This run uses the IHP SG13G2 PDK with a modified .lib file. The gates' delay, capacitance and power values were changed, so the results differ from those of the original IHP SG13G2. The other PDK files (.lef, .gds, wire RC) are unchanged.

--- src/rtl/result_reader.sv ---
// Snapshots NUM result registers on Start and streams them out one word at a
// time over a valid/ready handshake, pulsing Done after the last word is taken.
module result_reader #(
  parameter int WIDTH = 8,
  parameter int NUM   = 3
) (
  input  logic                   CLK,
  input  logic                   RESET,
  input  logic                   Start,
  input  logic [NUM*WIDTH-1:0]   Data_in,
  output logic [WIDTH-1:0]       Out_data,
  output logic [3:0]             Out_index,
  output logic                   Out_valid,
  input  logic                   Out_ready,
  output logic                   Busy,
  output logic                   Done
);

  typedef enum logic [1:0] {
    IDLE = 2'd0,
    SEND = 2'd1,
    DONE = 2'd2
  } state_e;

  localparam logic [3:0] LAST_IDX = 4'(NUM - 1);

  state_e                 state_q, state_d;
  logic [3:0]             index_q, index_d;
  logic [NUM*WIDTH-1:0]   shadow_q, shadow_d;
  logic [WIDTH-1:0]       out_data_q, out_data_d;
  logic [3:0]             out_index_q, out_index_d;
  logic                   out_valid_q, out_valid_d;
  logic                   busy_q, busy_d;
  logic                   done_q, done_d;
  logic [3:0]             index_inc_s;

  // Word mux over the shadow bank; only constant part-selects inside the loop
  function automatic logic [WIDTH-1:0] sel_word(input logic [NUM*WIDTH-1:0] bank,
                                                input logic [3:0]           idx);
    logic [WIDTH-1:0] word;
    word = {WIDTH{1'b0}};
    for (int i = 0; i < NUM; i++) begin
      word = (idx == 4'(i)) ? bank[i*WIDTH +: WIDTH] : word;
    end
    return word;
  endfunction

  assign index_inc_s = index_q + 4'd1;

  // Next-state and next-output decode; outputs are precomputed so they leave flops
  always_comb begin
    state_d     = state_q;
    index_d     = index_q;
    shadow_d    = shadow_q;
    out_data_d  = out_data_q;
    out_index_d = out_index_q;
    out_valid_d = out_valid_q;
    busy_d      = busy_q;
    done_d      = 1'b0;
    case (state_q)
      IDLE: begin
        if (Start) begin
          shadow_d    = Data_in;
          index_d     = 4'd0;
          state_d     = SEND;
          out_data_d  = Data_in[WIDTH-1:0];
          out_index_d = 4'd0;
          out_valid_d = 1'b1;
          busy_d      = 1'b1;
        end else begin
          out_data_d  = {WIDTH{1'b0}};
          out_index_d = 4'd0;
          out_valid_d = 1'b0;
          busy_d      = 1'b0;
        end
      end
      SEND: begin
        if (out_valid_q && Out_ready) begin
          if (index_q == LAST_IDX) begin
            state_d     = DONE;
            out_data_d  = {WIDTH{1'b0}};
            out_index_d = 4'd0;
            out_valid_d = 1'b0;
            done_d      = 1'b1;
          end else begin
            index_d     = index_inc_s;
            out_data_d  = sel_word(shadow_q, index_inc_s);
            out_index_d = index_inc_s;
          end
        end else begin
          state_d = SEND;
        end
      end
      DONE: begin
        state_d     = IDLE;
        out_data_d  = {WIDTH{1'b0}};
        out_index_d = 4'd0;
        out_valid_d = 1'b0;
        busy_d      = 1'b0;
      end
      default: begin
        state_d     = IDLE;
        index_d     = 4'd0;
        shadow_d    = {(NUM*WIDTH){1'b0}};
        out_data_d  = {WIDTH{1'b0}};
        out_index_d = 4'd0;
        out_valid_d = 1'b0;
        busy_d      = 1'b0;
      end
    endcase
  end

  // State, shadow bank and output registers; a reset discards any transfer in flight
  always_ff @(posedge CLK or negedge RESET) begin
    if (!RESET) begin
      state_q     <= IDLE;
      index_q     <= 4'd0;
      shadow_q    <= {(NUM*WIDTH){1'b0}};
      out_data_q  <= {WIDTH{1'b0}};
      out_index_q <= 4'd0;
      out_valid_q <= 1'b0;
      busy_q      <= 1'b0;
      done_q      <= 1'b0;
    end else begin
      state_q     <= state_d;
      index_q     <= index_d;
      shadow_q    <= shadow_d;
      out_data_q  <= out_data_d;
      out_index_q <= out_index_d;
      out_valid_q <= out_valid_d;
      busy_q      <= busy_d;
      done_q      <= done_d;
    end
  end

  assign Out_data  = out_data_q;
  assign Out_index = out_index_q;
  assign Out_valid = out_valid_q;
  assign Busy      = busy_q;
  assign Done      = done_q;

endmodule

--- config.mk ---
export PLATFORM = ihp-sg13g2
export DESIGN_NAME = result_reader
export DESIGN_NICKNAME = d
export VERILOG_FILES = /design/src/rtl/result_reader.sv
export SDC_FILE = /design/constraint.sdc
export NUM_CORES = 1
export LEC_CHECK = 0
export ABC_AREA = 1
export BUFFER_PORTS_ARGS = -buffer_cell sg13g2_buf_2
export CAP_MARGIN = 15
export CORE_ASPECT_RATIO = 0.8
export CORE_UTILIZATION = 60
export DETAILED_ROUTE_END_ITERATION = 10
export HOLD_SLACK_MARGIN = 0.05
export LIB_FILES = /design/modified/sg13g2_stdcell_typ_1p20V_25C.lib
export PLACE_DENSITY = 0.87
export SYNTH_ARGS = -nofsm -noshare
export SYNTH_HDL_FRONTEND = slang
export SYNTH_SLANG_ARGS = --single-unit
export TNS_END_PERCENT = 5
--- constraint.sdc ---
create_clock -name CLK -period 2.9 [get_ports CLK]
set_clock_uncertainty 0.05 [all_clocks]
set_input_delay 0.435 -clock CLK [delete_from_list [all_inputs] [get_ports CLK]]
set_output_delay 0.435 -clock CLK [all_outputs]
set_load 0.01 [all_outputs]
--- ihp-sg13g2_excerpts/config.mk ---
# Excerpt of ihp-sg13g2/config.mk
# A value set with ?= is a default, which the design's own settings replace.
export DONT_USE_CELLS += \
sg13g2_lgcp_1 \
sg13g2_sighold \
sg13g2_slgcp_1 \
sg13g2_dfrbp_2
export MIN_ROUTING_LAYER    ?= Metal2
export MAX_ROUTING_LAYER    ?= Metal5
--- ihp-sg13g2_excerpts/tech.lef ---
# Excerpt of ihp-sg13g2/lef/sg13g2_tech.lef
LAYER Metal2
  TYPE ROUTING ;
  DIRECTION VERTICAL ;
  PITCH 0.48 ;
  WIDTH 0.20 ;
END Metal2
LAYER Metal3
  TYPE ROUTING ;
  DIRECTION HORIZONTAL ;
  PITCH 0.42 ;
  WIDTH 0.20 ;
END Metal3
LAYER Metal4
  TYPE ROUTING ;
  DIRECTION VERTICAL ;
  PITCH 0.48 ;
  WIDTH 0.20 ;
END Metal4
LAYER Metal5
  TYPE ROUTING ;
  DIRECTION HORIZONTAL ;
  PITCH 0.42 ;
  WIDTH 0.20 ;
END Metal5
# Excerpt of ihp-sg13g2/lef/sg13g2_stdcell.lef
SITE CoreSite
  CLASS CORE ;
  SIZE 0.48 BY 3.78 ;
END CoreSite
--- ihp-sg13g2_excerpts/setRC.tcl ---
# Excerpt of ihp-sg13g2/setRC.tcl
# kohm/um and pF/um, for estimates until the routed wires are extracted.
set_layer_rc -layer Metal2 -resistance 2.53519E-03 -capacitance 1.69121E-04
set_layer_rc -layer Metal3 -resistance 1.54329E-03 -capacitance 1.82832E-04
set_layer_rc -layer Metal4 -resistance 6.31424E-04 -capacitance 1.66454E-04
set_layer_rc -layer Metal5 -resistance 6.84051E-04 -capacitance 8.57431E-05
set_wire_rc -signal -resistance 2.07259E-03 -capacitance 1.73072E-04
set_wire_rc -clock -resistance 2.48603E-03 -capacitance 1.44812E-04
--- ihp-sg13g2_excerpts/modified/cells.lib ---
/* Modified .lib (not the original IHP SG13G2 values) */
/* An excerpt, not the whole library; the values are the modified ones that the flow read. Cells:
   for some kinds of gate, the type with the most instances after synthesis of run 1. Some cells of
   the worst setup path after synthesis of run 1 are included. Some of that path's arcs have their
   delay table, with only the index points near the path's slews and loads. Of an arc's conditions,
   only those that set its delay on the path are kept. The other tables are samples, cut to their
   first index points. Other cells, attributes and tables are omitted. */
/* /design/modified/sg13g2_stdcell_typ_1p20V_25C.lib (modified) */
library (sg13g2_stdcell_typ_1p20V_25C) {
  delay_model : table_lookup;
  capacitive_load_unit (1,pf);
  leakage_power_unit : "1pW";
  time_unit : "1ns";
  voltage_unit : "1V";
  nom_voltage : 1.2;
  power_lut_template (POWER_7x7ds1) {
    variable_1 : input_transition_time;
    variable_2 : total_output_net_capacitance;
  }
  lu_table_template (TIMING_DELAY_7x7ds1) {
    variable_1 : input_net_transition;
    variable_2 : total_output_net_capacitance;
  }
  power_lut_template (passive_POWER_7x1ds1) {
    variable_1 : input_transition_time;
  }
  cell (sg13g2_a21oi_1) {
    area : 9.072;
    cell_leakage_power : 68.6862;
    pin (Y) {
      direction : "output";
      function : "!((A1*A2)+B1)";
      max_capacitance : 0.3;
    }
    pin (A1) {
      direction : "input";
      capacitance : 0.00220016;
    }
    pin (A2) {
      direction : "input";
      capacitance : 0.00222613;
    }
    pin (B1) {
      direction : "input";
      capacitance : 0.00210115;
    }
  }
  cell (sg13g2_a21oi_2) {
    area : 14.5152;
    pin (Y) {
      direction : "output";
      function : "!((A1*A2)+B1)";
      max_capacitance : 0.6;
      timing () {
        related_pin : "B1";
        timing_sense : negative_unate;
        timing_type : combinational;
        when : "(A1 * !A2)";
        cell_rise (TIMING_DELAY_7x7ds1) {
          index_1 ("0.0186, 0.0966, 0.174");
          index_2 ("0.001, 0.0468");
          values ( \
            "0.0671327, 0.295921", \
            "0.110311, 0.354765", \
            "0.135552, 0.411379" \
          );
        }
      }
    }
    pin (A1) {
      direction : "input";
      capacitance : 0.00424352;
    }
    pin (A2) {
      direction : "input";
      capacitance : 0.0044386;
    }
    pin (B1) {
      direction : "input";
      capacitance : 0.00411728;
    }
  }
  cell (sg13g2_and3_1) {
    area : 12.7008;
    cell_leakage_power : 70.3978;
    pin (X) {
      direction : "output";
      function : "(A*B*C)";
      max_capacitance : 0.3;
      timing () {
        related_pin : "A";
        timing_sense : positive_unate;
        timing_type : combinational;
        cell_rise (TIMING_DELAY_7x7ds1) {
          index_1 ("0.0186, 0.0966");
          index_2 ("0.001, 0.0234");
          values ( \
            "0.0970924, 0.178749", \
            "0.131436, 0.213643" \
          );
        }
      }
    }
    pin (A) {
      direction : "input";
      capacitance : 0.00253572;
    }
    pin (B) {
      direction : "input";
      capacitance : 0.00251441;
    }
    pin (C) {
      direction : "input";
      capacitance : 0.00252248;
    }
  }
  cell (sg13g2_buf_1) {
    area : 7.2576;
    cell_leakage_power : 72.8092;
    pin (X) {
      direction : "output";
      function : "A";
      max_capacitance : 0.3;
      timing () {
        related_pin : "A";
        timing_sense : positive_unate;
        timing_type : combinational;
        cell_rise (TIMING_DELAY_7x7ds1) {
          index_1 ("0.0186, 0.0966");
          index_2 ("0.001, 0.0234, 0.039");
          values ( \
            "0.0675932, 0.156828, 0.216092", \
            "0.112845, 0.20295, 0.26231" \
          );
        }
      }
    }
    pin (A) {
      direction : "input";
      capacitance : 0.00160701;
    }
  }
  cell (sg13g2_dfrbpq_1) {
    area : 48.9888;
    cell_leakage_power : 362.466;
    pin (Q) {
      direction : "output";
      function : "IQ";
      max_capacitance : 0.3;
      timing () {
        related_pin : "CLK";
        timing_sense : non_unate;
        timing_type : rising_edge;
        cell_rise (TIMING_DELAY_7x7ds1) {
          index_1 ("0.0186, 0.0966");
          index_2 ("0.001, 0.0234, 0.039");
          values ( \
            "0.289177, 0.409879, 0.490013", \
            "0.358684, 0.480449, 0.560798" \
          );
        }
      }
    }
    pin (CLK) {
      direction : "input";
      capacitance : 0.00271429;
      internal_power () {
        rise_power (passive_POWER_7x1ds1) {
          index_1 ("0.0186, 0.0966, 0.174");
          values ( \
            "0.0194424, 0.0187625, 0.0188089" \
          );
        }
      }
    }
    pin (D) {
      direction : "input";
      capacitance : 0.00139123;
    }
    pin (RESET_B) {
      direction : "input";
      capacitance : 0.00498493;
    }
    ff (IQ,IQN) {
      clear : "RESET_B'";
      clocked_on : "CLK";
      next_state : "D";
    }
  }
  cell (sg13g2_inv_1) {
    area : 5.4432;
    cell_leakage_power : 27.0914;
    pin (Y) {
      direction : "output";
      function : "!(A)";
      max_capacitance : 0.3;
      timing () {
        related_pin : "A";
        timing_sense : negative_unate;
        timing_type : combinational;
        cell_rise (TIMING_DELAY_7x7ds1) {
          index_1 ("0.0186, 0.0966");
          index_2 ("0.001, 0.0234");
          values ( \
            "0.0255002, 0.105272", \
            "0.0493934, 0.15795" \
          );
        }
      }
      internal_power () {
        related_pin : "A";
        rise_power (POWER_7x7ds1) {
          index_1 ("0.0186, 0.0966, 0.174");
          index_2 ("0.001, 0.0234");
          values ( \
            "0.00235347, 0.00302642", \
            "0.00235278, 0.00265182", \
            "0.00263717, 0.00256548" \
          );
        }
      }
    }
    pin (A) {
      direction : "input";
      capacitance : 0.00215059;
    }
  }
  cell (sg13g2_nand2_1) {
    area : 7.2576;
    cell_leakage_power : 34.1232;
    pin (Y) {
      direction : "output";
      function : "!(A*B)";
      max_capacitance : 0.3;
    }
    pin (A) {
      direction : "input";
      capacitance : 0.00227988;
    }
    pin (B) {
      direction : "input";
      capacitance : 0.00235271;
    }
  }
  cell (sg13g2_nand2_2) {
    area : 10.8864;
    pin (Y) {
      direction : "output";
      function : "!(A*B)";
      max_capacitance : 0.6;
      timing () {
        related_pin : "A";
        timing_sense : negative_unate;
        timing_type : combinational;
        cell_rise (TIMING_DELAY_7x7ds1) {
          index_1 ("0.0966, 0.174");
          index_2 ("0.001, 0.0468, 0.078");
          values ( \
            "0.079113, 0.262585, 0.353687", \
            "0.0972853, 0.330815, 0.432701" \
          );
        }
      }
    }
    pin (A) {
      direction : "input";
      capacitance : 0.00441738;
    }
    pin (B) {
      direction : "input";
      capacitance : 0.00451337;
    }
  }
  cell (sg13g2_nor2_1) {
    area : 7.2576;
    cell_leakage_power : 36.4863;
    pin (Y) {
      direction : "output";
      function : "!(A+B)";
      max_capacitance : 0.3;
      timing () {
        related_pin : "A";
        timing_sense : negative_unate;
        timing_type : combinational;
        cell_rise (TIMING_DELAY_7x7ds1) {
          index_1 ("0.0186, 0.0966, 0.174");
          index_2 ("0.001, 0.0234, 0.039");
          values ( \
            "0.0620829, 0.255917, 0.38879", \
            "0.0971037, 0.301979, 0.435299", \
            "0.116133, 0.34217, 0.47719" \
          );
        }
      }
    }
    pin (A) {
      direction : "input";
      capacitance : 0.00285824;
    }
    pin (B) {
      direction : "input";
      capacitance : 0.00274392;
    }
  }
  cell (sg13g2_o21ai_1) {
    area : 9.072;
    cell_leakage_power : 49.3896;
    pin (Y) {
      direction : "output";
      function : "!((A1+A2)*B1)";
      max_capacitance : 0.3;
      timing () {
        related_pin : "B1";
        timing_sense : negative_unate;
        timing_type : combinational;
        when : "(!A1 * A2)";
        cell_rise (TIMING_DELAY_7x7ds1) {
          index_1 ("0.0186, 0.0966, 0.174");
          index_2 ("0.001, 0.0234, 0.039");
          values ( \
            "0.0340747, 0.135022, 0.202996", \
            "0.0649896, 0.191433, 0.260885", \
            "0.081266, 0.238485, 0.313626" \
          );
        }
      }
      internal_power () {
        related_pin : "B1";
        rise_power (POWER_7x7ds1) {
          index_1 ("0.0186, 0.0966");
          index_2 ("0.001, 0.0234");
          values ( \
            "0.00248564, 0.00323941", \
            "0.00226054, 0.00289299" \
          );
        }
      }
    }
    pin (A1) {
      direction : "input";
      capacitance : 0.0028321;
    }
    pin (A2) {
      direction : "input";
      capacitance : 0.0028061;
    }
    pin (B1) {
      direction : "input";
      capacitance : 0.00269609;
    }
  }
}
(results with the modified .lib)
* Word level (Yosys, flattened, before mapping)
Cells that the tools add are included.
** Operators by class
- Add/subtract/negate cells :: 1
- Equal/unequal tests :: 10
- Muxes and demuxes :: 28
- Bitwise logic cells :: 2
- Reductions and logical operators :: 8
** Operators with widths (number)
- 2-to-1 mux 8 bit :: 6
- case mux 24 bit (2 select lines) :: 1
- 2-to-1 mux 24 bit :: 1
- 2-to-1 mux 4 bit :: 6
- case mux 8 bit (2 select lines) :: 1
- case mux 4 bit (3 select lines) :: 1
- equality test 4 x 2 -> 1 bit, second input constant :: 2
- inequality test 2 bit, second input constant :: 4
- 2-to-1 mux 1 bit :: 6
- 2-to-1 mux 2 bit :: 3
- AND reduction 2 bit :: 3
- adder 4 x 1 -> 4 bit, second input constant :: 1
- equality test 4 x 1 -> 1 bit, second input constant :: 1
- logical NOT 4 bit :: 1
- case mux 1 bit (2 select lines) :: 2
- case mux 2 bit (2 select lines) :: 1
- AND reduction 4 bit :: 1
- inequality test 3 bit, second input constant :: 1
- equality test 2 x 1 -> 1 bit, second input constant :: 1
- equality test 2 bit, second input constant :: 1
- logical NOT 2 bit :: 1
- NOT 1 bit :: 2
- OR reduction 2 bit :: 1
- logical AND 1 bit :: 1
** Storage, ports and cells
- Bits in registers :: 45
- Bits of input ports :: 28
- Output and inout port bits :: 15
- Logic and storage cells :: 57

* Depth between registers and ports, before layout
Gate-level depths: netlist of run 1.
- Word-level depth :: 8
- Mapped depth :: 8
- Depth with buffers taken out :: 8

* Least setup slack after synthesis of run 1
No wires, ideal clock.
- Path type :: reg-to-reg
- Start :: reg out_valid_q (netlist: Out_valid)
- End :: reg index_q[0]
- Setup time :: 0.262 ns
- Arrival :: 1.321 ns
- Data required time :: 2.588 ns
- Slack :: 1.266 ns
- Stages on the path, launching flop included :: 7
- Buffers on the path :: 0
- Period minus slack after synthesis :: 1.634 ns
- Cell sequence :: dfrbpq_1 > nand2_2 > nand2_2 > nand2_2 > a21oi_2 > nand2_2 > o21ai_1
** Between the ends
- Cells in the longest elaborated chain, start to end :: 3
** Ends and longest elaborated chain
- start: declaration :: line 32 : logic out_valid_q, out_valid_d;
- start signal: assignment :: line 130 : out_valid_q <= out_valid_d;
- logical AND 1 bit :: line 78 : if (out_valid_q && Out_ready) begin
- inequality test 2 bit (no line)
- AND reduction 4 bit (no line)
- end signal: assignment :: line 126 : index_q <= index_d;
- end: declaration :: line 28 : logic [3:0] index_q, index_d;
Every way passes these cells.
A chain may end at the register's enable or synchronous reset.

* Final worst setup path of run 1
- Start :: reg index_q[0]
- End :: reg out_data_q[3] (netlist: Out_data[3])
** Between the ends
- Cells in the longest elaborated chain, start to end :: 8
- Elaborated cells on any way between the ends :: 11
- Those cells by class :: add/sub (1); eq/ne (3); mux (6); reduce/logical (1)
** Ends and longest elaborated chain
- adder 4 x 1 -> 4 bit :: line 48 : assign index_inc_s = index_q + 4'd1;
- logical NOT 4 bit :: line 43 : word = (idx == 4'(i)) ? bank[i*WIDTH +: WIDTH] : word;
- 2-to-1 mux 8 bit (3 in a row) :: line 43
- 2-to-1 mux 8 bit * :: line 79 : if (index_q == LAST_IDX) begin
- 2-to-1 mux 8 bit * :: line 78
- case mux 8 bit (2 select lines) * :: line 60 : case (state_q)
- end signal: assignment :: line 119 : out_data_q <= {WIDTH{1'b0}};
- end signal: assignment :: line 128 : out_data_q <= out_data_d;
- end: declaration :: line 30 : logic [WIDTH-1:0] out_data_q, out_data_d;
Every way passes the cells marked *; elsewhere a longest branch is shown, timed or not. The select of a mux whose other input is x is not followed.

* The excerpt's cells in the synthesized netlist of run 1
** Instances and area
- dfrbpq_1 :: number 45, total area 2204.5 um^2
- inv_1 :: number 44, total area 239.5 um^2
- nand2_1 :: number 33, total area 239.5 um^2
- o21ai_1 :: number 31, total area 281.2 um^2
- nor2_1 :: number 26, total area 188.7 um^2
- and3_1 :: number 16, total area 203.2 um^2
- a21oi_1 :: number 10, total area 90.7 um^2
- buf_1 :: number 7, total area 50.8 um^2
- nand2_2 :: number 5, total area 54.4 um^2
- a21oi_2 :: number 1, total area 14.5 um^2
- types not in the excerpt (8) :: number 54, total area 509.8 um^2
- all cells :: number 272, total area 4077.0 um^2

* Slew, load and delay along the worst setup path after synthesis of run 1
No wires, ideal clock.
** Launch
- Path type :: reg-to-reg
- Launch clock arrival :: 0.0000 ns
** Arcs
- dfrbpq_1 :: pins CLK->Q, transitions rise->rise, input transition 0.0000 ns, load 0.0166 pF, cell delay 0.3563 ns, arrival at the output 0.3563 ns
- nand2_2 :: pins A->Y, transitions rise->fall, input transition 0.1423 ns, load 0.0186 pF, cell delay 0.2189 ns, arrival at the output 0.5752 ns
- nand2_2 :: pins A->Y, transitions fall->rise, input transition 0.1735 ns, load 0.0139 pF, cell delay 0.1630 ns, arrival at the output 0.7383 ns
- nand2_2 :: pins A->Y, transitions rise->fall, input transition 0.1327 ns, load 0.0040 pF, cell delay 0.1277 ns, arrival at the output 0.8659 ns
- a21oi_2 :: pins B1->Y, transitions fall->rise, input transition 0.0906 ns, load 0.0229 pF, cell delay 0.2235 ns, arrival at the output 1.0895 ns
- nand2_2 :: pins A->Y, transitions rise->fall, input transition 0.2121 ns, load 0.0052 pF, cell delay 0.1598 ns, arrival at the output 1.2493 ns
- o21ai_1 :: pins B1->Y, transitions fall->rise, input transition 0.1195 ns, load 0.0014 pF, cell delay 0.0721 ns, arrival at the output 1.3214 ns
** End of the path
- Arrival :: 1.3214 ns
- Data required time :: 2.5877 ns
- Slack :: 1.2663 ns

(results with the modified .lib)
==> impl_summary.md, run 1 <==
Drt
In this run the remaining antenna-violating nets after routing total 0. The detail-routed via count per cell is ~5.6. The DRC violation count after routing is 0.

The first-pass detailed-route iteration total is 4. The DRC violation total after the first TritonRoute iteration is 96. After detailed routing, the average wire length per cell comes to between 20 and 25 µm.

The final route contains ~1900 vias. The overall routed net length is between 7000 and 8000 µm.

Critical path
Data arrives at the worst endpoint at 1.98 ns. The critical path starts at index_q[0]. The number of cells on the worst reg-to-reg path is 8. The category of the critical setup timing path is register to register.

The startpoint of the worst-slack reg-to-reg timing path is index_q[0]. The worst setup path is launched from a register. The peak fanout along the critical path is 8. STA classifies the critical path endpoint as a register. Data on the critical path is required at its endpoint by between 2 and 3 ns.

Pwr
Dividing total power by cell area gives a power density of between 700 and 800 nW/µm². IR analysis of the VDD net gives a maximum drop of between 7 and 8 mV. The leakage dissipation is 68.52 nW.

Floorplan
Row generation in the floorplan step produced 19 rows. The I/O pin count is 43. The tap cell count is 0. The initial utilization of the core area, before any placement, comes to 0.6192. The die area is between 10000 and 15000 µm². The area of the placeable core is between 6000 and 7000 µm².

The die boundary width is 127.2 µm. The die boundary height is 108.7 µm.

Timing
The total setup violations reported at the end of the flow is 0. The hold slack is about 0.35 ns. The number of pins with negative max-slew slack in the final report is 0.

Setup repair after global routing left no endpoint under its margin. Derived from the worst setup path, the maximum achievable clock frequency is between 0.5 and 0.6 GHz. Of the available clock period, the critical path in the final layout requires 0.6760.

The worst path meets setup with approximately 0.94 ns of slack. The final critical-path required period is approximately 2.0 ns. The max-fanout violation count is 0.

The worst relative slew slack is 0.8382. At the pin with the least slew margin, the transition time is just over 0.4 ns. The final setup TNS is 0 ns. The count of endpoints failing hold in the final timing report came to 0.

Logic synthesis
Summing every instance area after synthesis gives between 4000 and 5000 µm². The number of different library cells used by synthesis comes to 18. The share of the synthesized area in the top cell type is 0.5407.

The synthesized netlist net count is 300. Of the total synthesized cell area, the portion taken by XOR and XNOR cells is 0. The largest total area in the synthesized netlist belongs to sg13g2_dfrbpq_1.

The average instance in the mapped netlist occupies approximately 15 µm². The area fraction in compound gates after synthesis was 0.1041. In this run, synthesis produced a sequential element count of 45. The sequential element share of the synthesized area is 0.5407. By area the synthesized netlist is led by sg13g2_dfrbpq_1 54%, sg13g2_o21ai_1 6.9%, sg13g2_inv_1 5.9%, sg13g2_nand2_1 5.9%, sg13g2_nor2b_1 5.6%.

Synthesis produced roughly 270 cells. Of the total synthesized cell area, the portion taken by AND, OR, NAND and NOR gates is 0.2755. After synthesis, the share of cell area in mux cells is 0.

After synthesis, the largest family of logic cells by area is simple AND/OR/NAND/NOR gates. The number of warnings issued by yosys is 1.

Clock network
The clock passes through at most 2 buffers. The H-tree was split into 3 levels. TritonCTS built the clock tree. Clock tree synthesis selected as its root buffer the cell sg13g2_buf_4.

The tree built by TritonCTS fans out to between 40 and 50 sinks. The number of gates resized after CTS is 0. Buffers added to address setup during post-CTS repair amount to 0.

The insertion delay to the later sink of the worst-skew pair is 0.31 ns. After clock tree synthesis, the clock-pin slew on the worst setup and hold paths is approximately 0.070 ns. In this run, post-CTS hold repair placed 0 buffers. TritonCTS created 9 clock buffers.

Global routing
The global-route wire length before repair is around 12000 µm. In the global route stage, overall resource usage came out at 0.07408. The number of antenna violations at the first check in global routing is 0.

The maximum number of pins on one net before global-route repair is 9. Summed over all layers, the global routing overflow is 0. The via count of the first global-routing pass is 1960.

Placed design
The placement-stage cell area is between 4000 and 5000 µm². Port buffering added 42 buffers. The final RePlAce weighted congestion is 0.5095. The HPWL after detailed placement is 5616 µm. Prior to clock tree synthesis, the placed netlist has a worst setup slack of about 0.91 ns.

Finish
After the last flow step, the layout net total stands at approximately 370. The top cell types in the final layout, fill and taps aside, are 45 x sg13g2_dfrbpq_1, 44 x sg13g2_inv_1, 42 x sg13g2_buf_2. The number of antenna diodes is 0. From synthesis to final layout, the design area changed by 15.62%.

Of the cells placed in the final design, the portion with a size suffix greater than 1 is 0.1893. The number of filler instances in the final layout is 320. The commonest non-fill, non-tap cell in the layout is sg13g2_dfrbpq_1.

Summing all non-filler instances in the final layout gives an area of around 4700 µm².

Status
The flow ran to the end, and the final reports show no timing, DRC or antenna violations.

Hold path
In this run the most critical hold path is launched from Data_in[17]. The class of the worst hold path is primary input to register. The instance count along the most critical hold path is 3.

Run
The tool flagged a number of max-cap violations equal to 0.
report_power, final:
part | total [mW] | internal [mW] | switching (mW)
sequential | 2.23 | 2.15 | 0.0858
clock | 0.381 | 0.253 | 0.129
combinational | 0.706 | 0.424 | 0.282
total | 3.32 | 2.82 | 0.496
registers in the layout, summed over array words and instances, names as in the netlist:
| register | cells |
|---|---|
| index_q | 4 |
| state_q | 2 |
| Out_index | 4 |
| Out_valid | 1 |
| Done | 1 |
| Out_data | 8 |
| shadow_q | 24 |
| Busy | 1 |
cells by family after synthesis:
family          count (synthesis)
compound gates                 45
simple gates                  127
buf+inv                        55
flops                          45
per-layer routing:
metal	vias to the layer above	routed length [µm]	global-route usage
Metal1	1014	-	-
Metal3	32	3240	0.1238
Metal4	0	120	0
Metal2	844	3710	0.1777
Metal5	-	0	0
final cells by class:
type / instances / area [µm²] / area share
repair buffers: 64 / 540.7 / 0.1147
flip-flops and latches: 45 / 2205 / 0.4677
clock buffers: 12 / 174.2 / 0.03695
multi-input cells: 172 / 1548 / 0.3283
inverters: 45 / 246.8 / 0.05235
final timing paths:
kind                                 to  slack [ns]
setup / recovery            Out_data[3]        0.94
hold / removal             shadow_q[17]        0.35
setup reg to reg            Out_data[3]        0.94
hold reg to reg            shadow_q[17]        0.47
max in group asynchronous    state_q[0]        1.65
min in group asynchronous    index_q[0]        0.71
per-stage QoR:
stage,power [mW],cells,util
3_3_place_gp,2.946,326,0.6894
3_5_place_dp,2.964,326,0.6894
5_1_grt,3.435,338,0.7159
6_report,3.319,338,0.7159
4_1_cts,3.326,338,0.7159
2_1_floorplan,2.718,272,-
Yosys cell counts:
master / n
sg13g2_a21o_1: 3
sg13g2_a21oi_1: 10
sg13g2_a21oi_2: 1
sg13g2_and2_1: 9
sg13g2_and3_1: 16
sg13g2_and4_1: 1
sg13g2_buf_1: 7
sg13g2_buf_2: 3
sg13g2_dfrbpq_1: 45
sg13g2_inv_1: 44
sg13g2_inv_2: 1
sg13g2_nand2_1: 33
sg13g2_nand2_2: 5
sg13g2_nor2_1: 26
sg13g2_nor2_2: 3
sg13g2_nor2b_1: 25
sg13g2_nor3_1: 9
sg13g2_o21ai_1: 31
worst max-delay path: stages (launching register included):
cell and delay (ns):
sg13g2_dfrbpq_1 0.43, sg13g2_inv_1 0.17, sg13g2_nor2_1 0.40, sg13g2_and3_1 0.22, sg13g2_nor2_1 0.06, sg13g2_and2_1 0.08, sg13g2_nor2b_1 0.12, sg13g2_nor2b_1 0.08
sg13g2_nor2b_1 0.09
Power figures use the tool's default switching activity.
==> inputs of run 2 (changes only) <==
--- a/config.mk
+++ b/config.mk
@@ -9,11 +9,11 @@
 export BUFFER_PORTS_ARGS = -buffer_cell sg13g2_buf_2
 export CAP_MARGIN = 15
 export CORE_ASPECT_RATIO = 0.8
-export CORE_UTILIZATION = 60
+export CORE_UTILIZATION = 50
 export DETAILED_ROUTE_END_ITERATION = 10
 export HOLD_SLACK_MARGIN = 0.05
 export LIB_FILES = /design/modified/sg13g2_stdcell_typ_1p20V_25C.lib
-export PLACE_DENSITY = 0.87
+export PLACE_DENSITY = 0.77
 export SYNTH_ARGS = -nofsm -noshare
 export SYNTH_HDL_FRONTEND = slang
 export SYNTH_SLANG_ARGS = --single-unit
==> constraint.sdc (replaced) <==
create_clock -name CLK -period 1.6 [get_ports CLK]
set_clock_uncertainty 0.05 [all_clocks]
set_input_delay 0.24 -clock CLK [delete_from_list [all_inputs] [get_ports CLK]]
set_output_delay 0.24 -clock CLK [all_outputs]
set_load 0.01 [all_outputs]
(results with the modified .lib)
==> impl_summary.md, run 2 (same netlist as run 1, synthesis figures left out) <==
Drt
The detail-routed via count per cell is 5.427 (-2.9%). The DRC violation total after the first TritonRoute iteration is 119 (+24%). The Metal3 wire length is 3222 µm (-0.56%). The number of antenna-violating nets in the routed design is 0 (unchanged). The first-pass detailed-route iteration total is 4 (unchanged). The overall routed net length is 7982 µm (+13%). The via count is 2019 (+6.8%). The post-route Metal2 wirelength was 4509 µm (+22%).

The Metal4 wire length is 250 µm (+110%). The post-detailed-route wirelength per cell was 21.46 µm (+2.6%). The DRC violation count after routing is 0 (unchanged).

Clock network
The CTS H-tree depth is 3 (unchanged). The register clock-pin slew on the reported worst setup and hold paths is 0.06 ns (about the same). CTS placed an instance of sg13g2_buf_4 at the clock tree root. The total CTS buffers is 9 (unchanged). The number of sinks handled by clock tree synthesis is 45 (unchanged). The maximum clock insertion buffer count is 2 (unchanged). The insertion delay to the later sink of the worst-skew pair was 0.32 ns (about the same). The CTS tree is done.

Timing
The max-fanout violation count is 0 (unchanged). Setup repair after global routing could not meet its margin everywhere. The total setup violations reported at the end of the flow came to 9 (+9).

The worst relative slew slack is 0.8717 (+0.03348). The final period utilization is 1.051 (+0.3750). The final setup TNS is -0.3324 ns (-0.3324 ns). The final critical-path required period is 1.682 ns (-0.2788 ns).

The peak clock frequency supported by timing is 0.5947 GHz (+17%). The number of pins with negative max-slew slack in the final report is 0 (unchanged). The least setup slack across all paths after layout is -0.08153 ns (-1.021 ns).

The slew of the pin with the lowest slew margin came to 0.3216 ns (-0.08394 ns). The count of endpoints failing hold in the final timing report is 0 (unchanged).

Critical path
The element type at the critical path end is a register. The data required time of the critical path is 1.64 ns (-1.28 ns). The startpoint of the worst-slack reg-to-reg timing path is index_q[3].

The peak fanout along the critical path came to 5 (-3). By startpoint and endpoint, the worst setup path is classified as register to register. The critical register-to-register path endpoint is state_q[0]. STA classifies the critical path startpoint as a register. The setup slack of the worst register-to-register path is -0.08 ns (-1.02 ns). The number of cells on the worst reg-to-reg path came to 6 (-2).

The launching element of the worst setup path is index_q[3]. Following the worst setup path forward leads to its endpoint at state_q[0]. The data arrival time of the critical path is 1.72 ns (-0.26 ns).

Global routing
The global route total overflow is 0 (unchanged). The Metal2 routing resource usage after global routing is 0.1780 (+0.0002846). The total global routing track utilization was 0.07043 (-0.003653).

The number of antenna violations at the first check in global routing is 0 (unchanged). The via count of the first global-routing pass is 2075 (+5.9%). The Metal4 usage is 0.001135 (+0.001135). The Metal3 usage in global routing was 0.1090 (-0.01486). The maximum number of pins on one net before global-route repair is 9 (unchanged). The global-route wire length before repair is 12660 µm (+9.7%). The highest-utilization routing layer at the global route stage is Metal2.

Placed design
The final RePlAce weighted congestion came to 0.4862 (-4.6%). The number of buffer cells added on primary ports was 42 (unchanged). The number of cells in the design after placement is 343 (+5.2%). The placement-stage cell area was 4683 µm² (+3.2%). The HPWL after detailed placement is 5932 µm (+5.6%).

The worst-case setup slack after placement is -0.1253 ns (-1.040 ns).

Finish
Leaving out fill and tap cells, the most frequent cell in the layout is sg13g2_buf_2. The number of flip-flops in the largest register came to 24 (unchanged). The number of nets in the layout is 395 (+8.2%). The number of antenna diodes came to 0 (unchanged). The post-route cell area came to 5157 µm² (+9.4%). The area added between synthesis and finish is 26.48%. The final standard cell count with taps included and fillers excluded is 372 (+10%).

The library cells used most frequently in the layout, excluding fill and tap cells, are 55 x sg13g2_buf_2, 39 x sg13g2_inv_1, 38 x sg13g2_dfrbpq_1. The largest register by flop count is shadow_q. The share of post-route cells with drive strength above 1 is 0.2930 (+0.1037).

Hold path
The instance count along the most critical hold path came to 3 (unchanged). The class of the worst hold path is primary input to register.

Floorplan
The I/O pin count is 43 (unchanged). The area of the placeable core is 7584 µm² (+15%). The die boundary width is 136.0 µm (+6.9%). The die boundary height was 115.8 µm (+6.5%). The number of cell rows is 20 (+1). The tap cell count is 0 (unchanged). The starting utilization of the core area came to 0.5376 (-0.08162). The die area is 15740 µm² (+14%).

Pwr
The total power draw is 6.437 mW (+94%). The power density relative to cell area is 1248 nW/µm² (+77%). The leakage dissipation was 87.91 nW (+28%). The largest voltage drop on the vdd net is 7.725 mV (+8.6%).

Status
The flow ran to the end, but the final reports show violations. The final reports fail on negative setup slack.

Run
The count of maximum capacitance violations came to 0 (unchanged).
run 2: metal layers:
layer | vias up | part of all wire
Metal5 | - | 0
Metal3 | 48 | 0.40
Metal1 | 1082 | -
Metal2 | 889 | 0.56
Metal4 | 0 | 0.031
run 2: area by class of cell:
type                            count  area [µm²]
Fill cell                         383        2428
Inverter                           45       263.1
Sequential cell                    45        2217
Multi-Input combinational cell    172        1611
Timing Repair Buffer               94       861.8
Clock buffer                       16       203.2
run 2: worst min-delay path by stage:
| stage | from | slack (ns) | end |
|---|---|---|---|
| after floorplan | RESET | 0.37 | Busy |
| after global placement | Out_index[1] | 0.44 | Out_index[1] |
| after detailed placement | shadow_q[4] | 0.45 | shadow_q[4] |
| after CTS | Data_in[13] | 0.12 | shadow_q[13] |
| after global routing | Data_in[13] | 0.10 | shadow_q[13] |
| final | Data_in[18] | 0.13 | shadow_q[18] |
run 2: per-stage QoR:
stage | hold slack, ns | util
after CTS | 0.1229 | 0.6622
after floorplan | 0.3695 | -
after global placement | 0.4442 | 0.6175
after global routing | 0.1038 | 0.6799
after detailed placement | 0.4487 | 0.6175
final | 0.1341 | 0.6799
run 2: report_power, final:
part,internal [mW],switching [mW]
Combinational,1.03,0.584
Sequential,3.91,0.170
Clock,0.504,0.244
Total,5.44,0.998
run 2: what timing repair did:
| action | 4_1_cts | 5_1_grt |
|---|---|---|
| hold buffers | 0 | 0 |
| gates resized for setup | 19 | 23 |
| endpoints found under the setup margin | 26 | 41 |
| pin swaps | 6 | 5 |
| setup buffers | 8 | 5 |
run 2: worst max-delay path, stage by stage, from the launching register on:
cell and delay [ns]:
sg13g2_dfrbpq_2 0.40, sg13g2_buf_1 0.14, sg13g2_nor3_2 0.21, sg13g2_nand2_2 0.22
sg13g2_buf_2 0.18, sg13g2_nor3_1 0.15, sg13g2_nor3_1 0.11
==> inputs of run 3 (changes only) <==
--- a/config.mk
+++ b/config.mk
@@ -10,6 +10,7 @@
 export CAP_MARGIN = 15
 export CORE_ASPECT_RATIO = 0.8
 export CORE_UTILIZATION = 50
+export CTS_BUF_LIST = sg13g2_buf_4 sg13g2_buf_8 sg13g2_buf_16
 export DETAILED_ROUTE_END_ITERATION = 10
 export HOLD_SLACK_MARGIN = 0.05
 export LIB_FILES = /design/modified/sg13g2_stdcell_typ_1p20V_25C.lib
(results with the modified .lib)
==> impl_summary.md, run 3 (same netlist as run 1, synthesis figures left out) <==
Clock network
TritonCTS built the clock tree. The insertion delay to the later sink of the worst-skew pair is 0.32 ns (about the same). The total CTS buffers is 9 (unchanged). The clock tree root buffer cell is sg13g2_buf_4. The post-cts hold buffer count came to 0 (unchanged). The maximum clock insertion buffer count is 2 (unchanged).

The number of sinks handled by clock tree synthesis is 45 (unchanged). The register clock-pin slew on the reported worst setup and hold paths is 0.06 ns (about the same). The CTS H-tree depth was 3 (unchanged).

Global routing
The via count of the first global-routing pass was 2069 (-0.29%). The total global routing track utilization is 0.07011 (-0.0003187). The global route total overflow is 0 (unchanged).

The number of antenna violations at the first check in global routing is 0 (unchanged). The global-route wire length before repair is 12600 µm (-0.45%). The maximum number of pins on one net before global-route repair is 9 (unchanged).

Hold path
The instance count along the most critical hold path is 3 (unchanged). The class of the worst hold path is primary input to register. The hold path startpoint is Data_in[21].

Status
The checks that failed: negative setup slack. The flow ran to the end, but the final reports show violations.

Finish
The commonest non-fill, non-tap cell in the layout is sg13g2_buf_2. From synthesis to final layout, the design area changed by 25.19%. The post-route cell area was 5104 µm² (-1.0%). The share of post-route cells with drive strength above 1 is 0.2873 (-0.005748). The register with the most flip-flops in the final layout is shadow_q.

The number of antenna diodes is 0 (unchanged). In the layout the commonest cells are 54 x sg13g2_buf_2, 44 x sg13g2_inv_1, 38 x sg13g2_dfrbpq_1. The final standard cell count with taps included and fillers excluded is 369 (-0.81%).

The number of flip-flops in the largest register is 24 (unchanged). The number of nets in the layout was 392 (-0.76%).

Critical path
The data arrival time of the critical path was 1.70 ns (-0.02 ns). The peak fanout along the critical path is 5 (unchanged). The largest stage delay on the critical path is 0.40 ns (about the same).

Counting stages on the worst path, the most repeated cell is sg13g2_nor3_1. In this design, the largest share of critical-path delay is due to simple AND/OR/NAND/NOR gates. The category of the critical setup timing path is register to register.

Walking the worst path, the cells encountered are buf_1 -> nor3_2 -> nand2_2 -> buf_2 -> nor3_1 -> nor3_1. The buffer and inverter count on the worst path is 2 (unchanged). The largest individual stage delay along the critical path comes from the cell sg13g2_dfrbpq_2. The type of element launching the critical path is a register.

The launching element of the worst setup path is index_q[2]. The critical path depth is 6 (unchanged). The startpoint of the worst-slack reg-to-reg timing path is index_q[2]. STA classifies the critical path endpoint as a register. The number of cells on the worst reg-to-reg path was 6 (unchanged). The data required time of the critical path was 1.64 ns (about the same).

Timing
The count of endpoints failing hold in the final timing report is 0 (unchanged). The peak clock frequency supported by timing is 0.6044 GHz (+1.6%). Setup repair after global routing could not meet its margin everywhere. The final period utilization is 1.034 (-0.01690).

The max-fanout violation count was 0 (unchanged). The worst relative slew slack is 0.8724 (about the same). The least setup slack across all paths after layout came to -0.05448 ns (+0.02705 ns). The slew of the pin with the lowest slew margin came to 0.3200 ns (-0.001677 ns).

The number of pins with negative max-slew slack in the final report was 0 (unchanged). The total setup violations reported at the end of the flow is 7 (-2). The final critical-path required period is 1.654 ns (-0.02705 ns). The final setup TNS was -0.2291 ns (+0.1033 ns).

Pwr
The power density relative to cell area is 1244 nW/µm² (-0.38%). The largest voltage drop on the vdd net came to 7.734 mV (+0.12%). The leakage dissipation was 88.73 nW (+0.93%).

Placed design
The final RePlAce weighted congestion was 0.4862 (unchanged). The number of buffer cells added on primary ports is 42 (unchanged). The number of cells in the design after placement came to 343 (unchanged).

The HPWL after detailed placement was 5932 µm (unchanged). The placement-stage cell area came to 4683 µm² (unchanged).

Drt
The via count is 2007 (-0.59%). The DRC violation count after routing was 0 (unchanged). The detail-routed via count per cell is 5.439 (+0.21%).

The number of antenna-violating nets in the routed design is 0 (unchanged). The first-pass detailed-route iteration total is 4 (unchanged). The overall routed net length is 7928 µm (-0.68%). The post-detailed-route wirelength per cell is 21.49 µm (+0.13%). The DRC violation total after the first TritonRoute iteration is 153 (+29%).

Floorplan
The number of cell rows is 20 (unchanged). The die boundary width is 136.0 µm (unchanged). The tap cell count is 0 (unchanged). The starting utilization of the core area is 0.5376 (unchanged). The I/O pin count is 43 (unchanged).

The die boundary height is 115.8 µm (unchanged). The area of the placeable core is 7584 µm² (unchanged). The die area is 15740 µm² (unchanged).

Run
The count of maximum capacitance violations is 0 (unchanged).
## run 3: worst paths after layout
path	end	slack, ns
setup / recovery	state_q[0]	-0.05
hold / removal	shadow_q[21]	0.12
setup reg to reg	state_q[0]	-0.05
hold reg to reg	shadow_q[6]	0.48
max in group asynchronous	shadow_q[12]	0.78
min in group asynchronous	Out_data[6]	0.37
## run 3: report_power, final
part | internal (mW) | switching, mW
sequential | 3.91 | 0.168
clock | 0.469 | 0.247
combinational | 0.981 | 0.573
## run 3: routing by layer
| metal | up-vias | wire [µm] | global-route usage |
|---|---|---|---|
| Metal1 | 1078 | - | - |
| Metal2 | 892 | 4433 | 0.1766 |
| Metal3 | 37 | 3229 | 0.1090 |
| Metal4 | 0 | 265 | 0.001135 |
| Metal5 | - | 0 | 0 |
## run 3: final cells by class
class	instances	area, µm²
Clock inverter	4	21.77
Timing Repair Buffer	91	821.9
Fill cell	383	2480
Sequential cell	45	2217
Clock buffer	12	174.2
Multi-Input combinational cell	172	1608
Inverter	45	261.3
## run 3: metrics by stage
step,worst slack [ns],power (mW),hold WS (ns),util
floorplan,-0.02017,4.932,0.3695,-
global placement,-0.05576,5.433,0.4442,0.6175
detailed placement,-0.1253,5.470,0.4487,0.6175
CTS,-0.02077,6.277,0.1219,0.6579
global route,-0.1990,6.586,0.1028,0.6730
finish,-0.05448,6.347,0.1242,0.6730
## run 3: worst min-delay path, delay by kind of cell
family | cells | cell delay (ns)
AND/OR/NAND/NOR | 1 | 0.06
buffers and inverters | 1 | 0.08
AO/OA/AOI/OAI | 1 | 0.05
## run 3: what timing repair did
item                                    4_1_cts  5_1_grt
setup buffers                                 4        6
gates resized for setup                      18       21
pin swaps                                     6        7
endpoints found under the setup margin       26       42
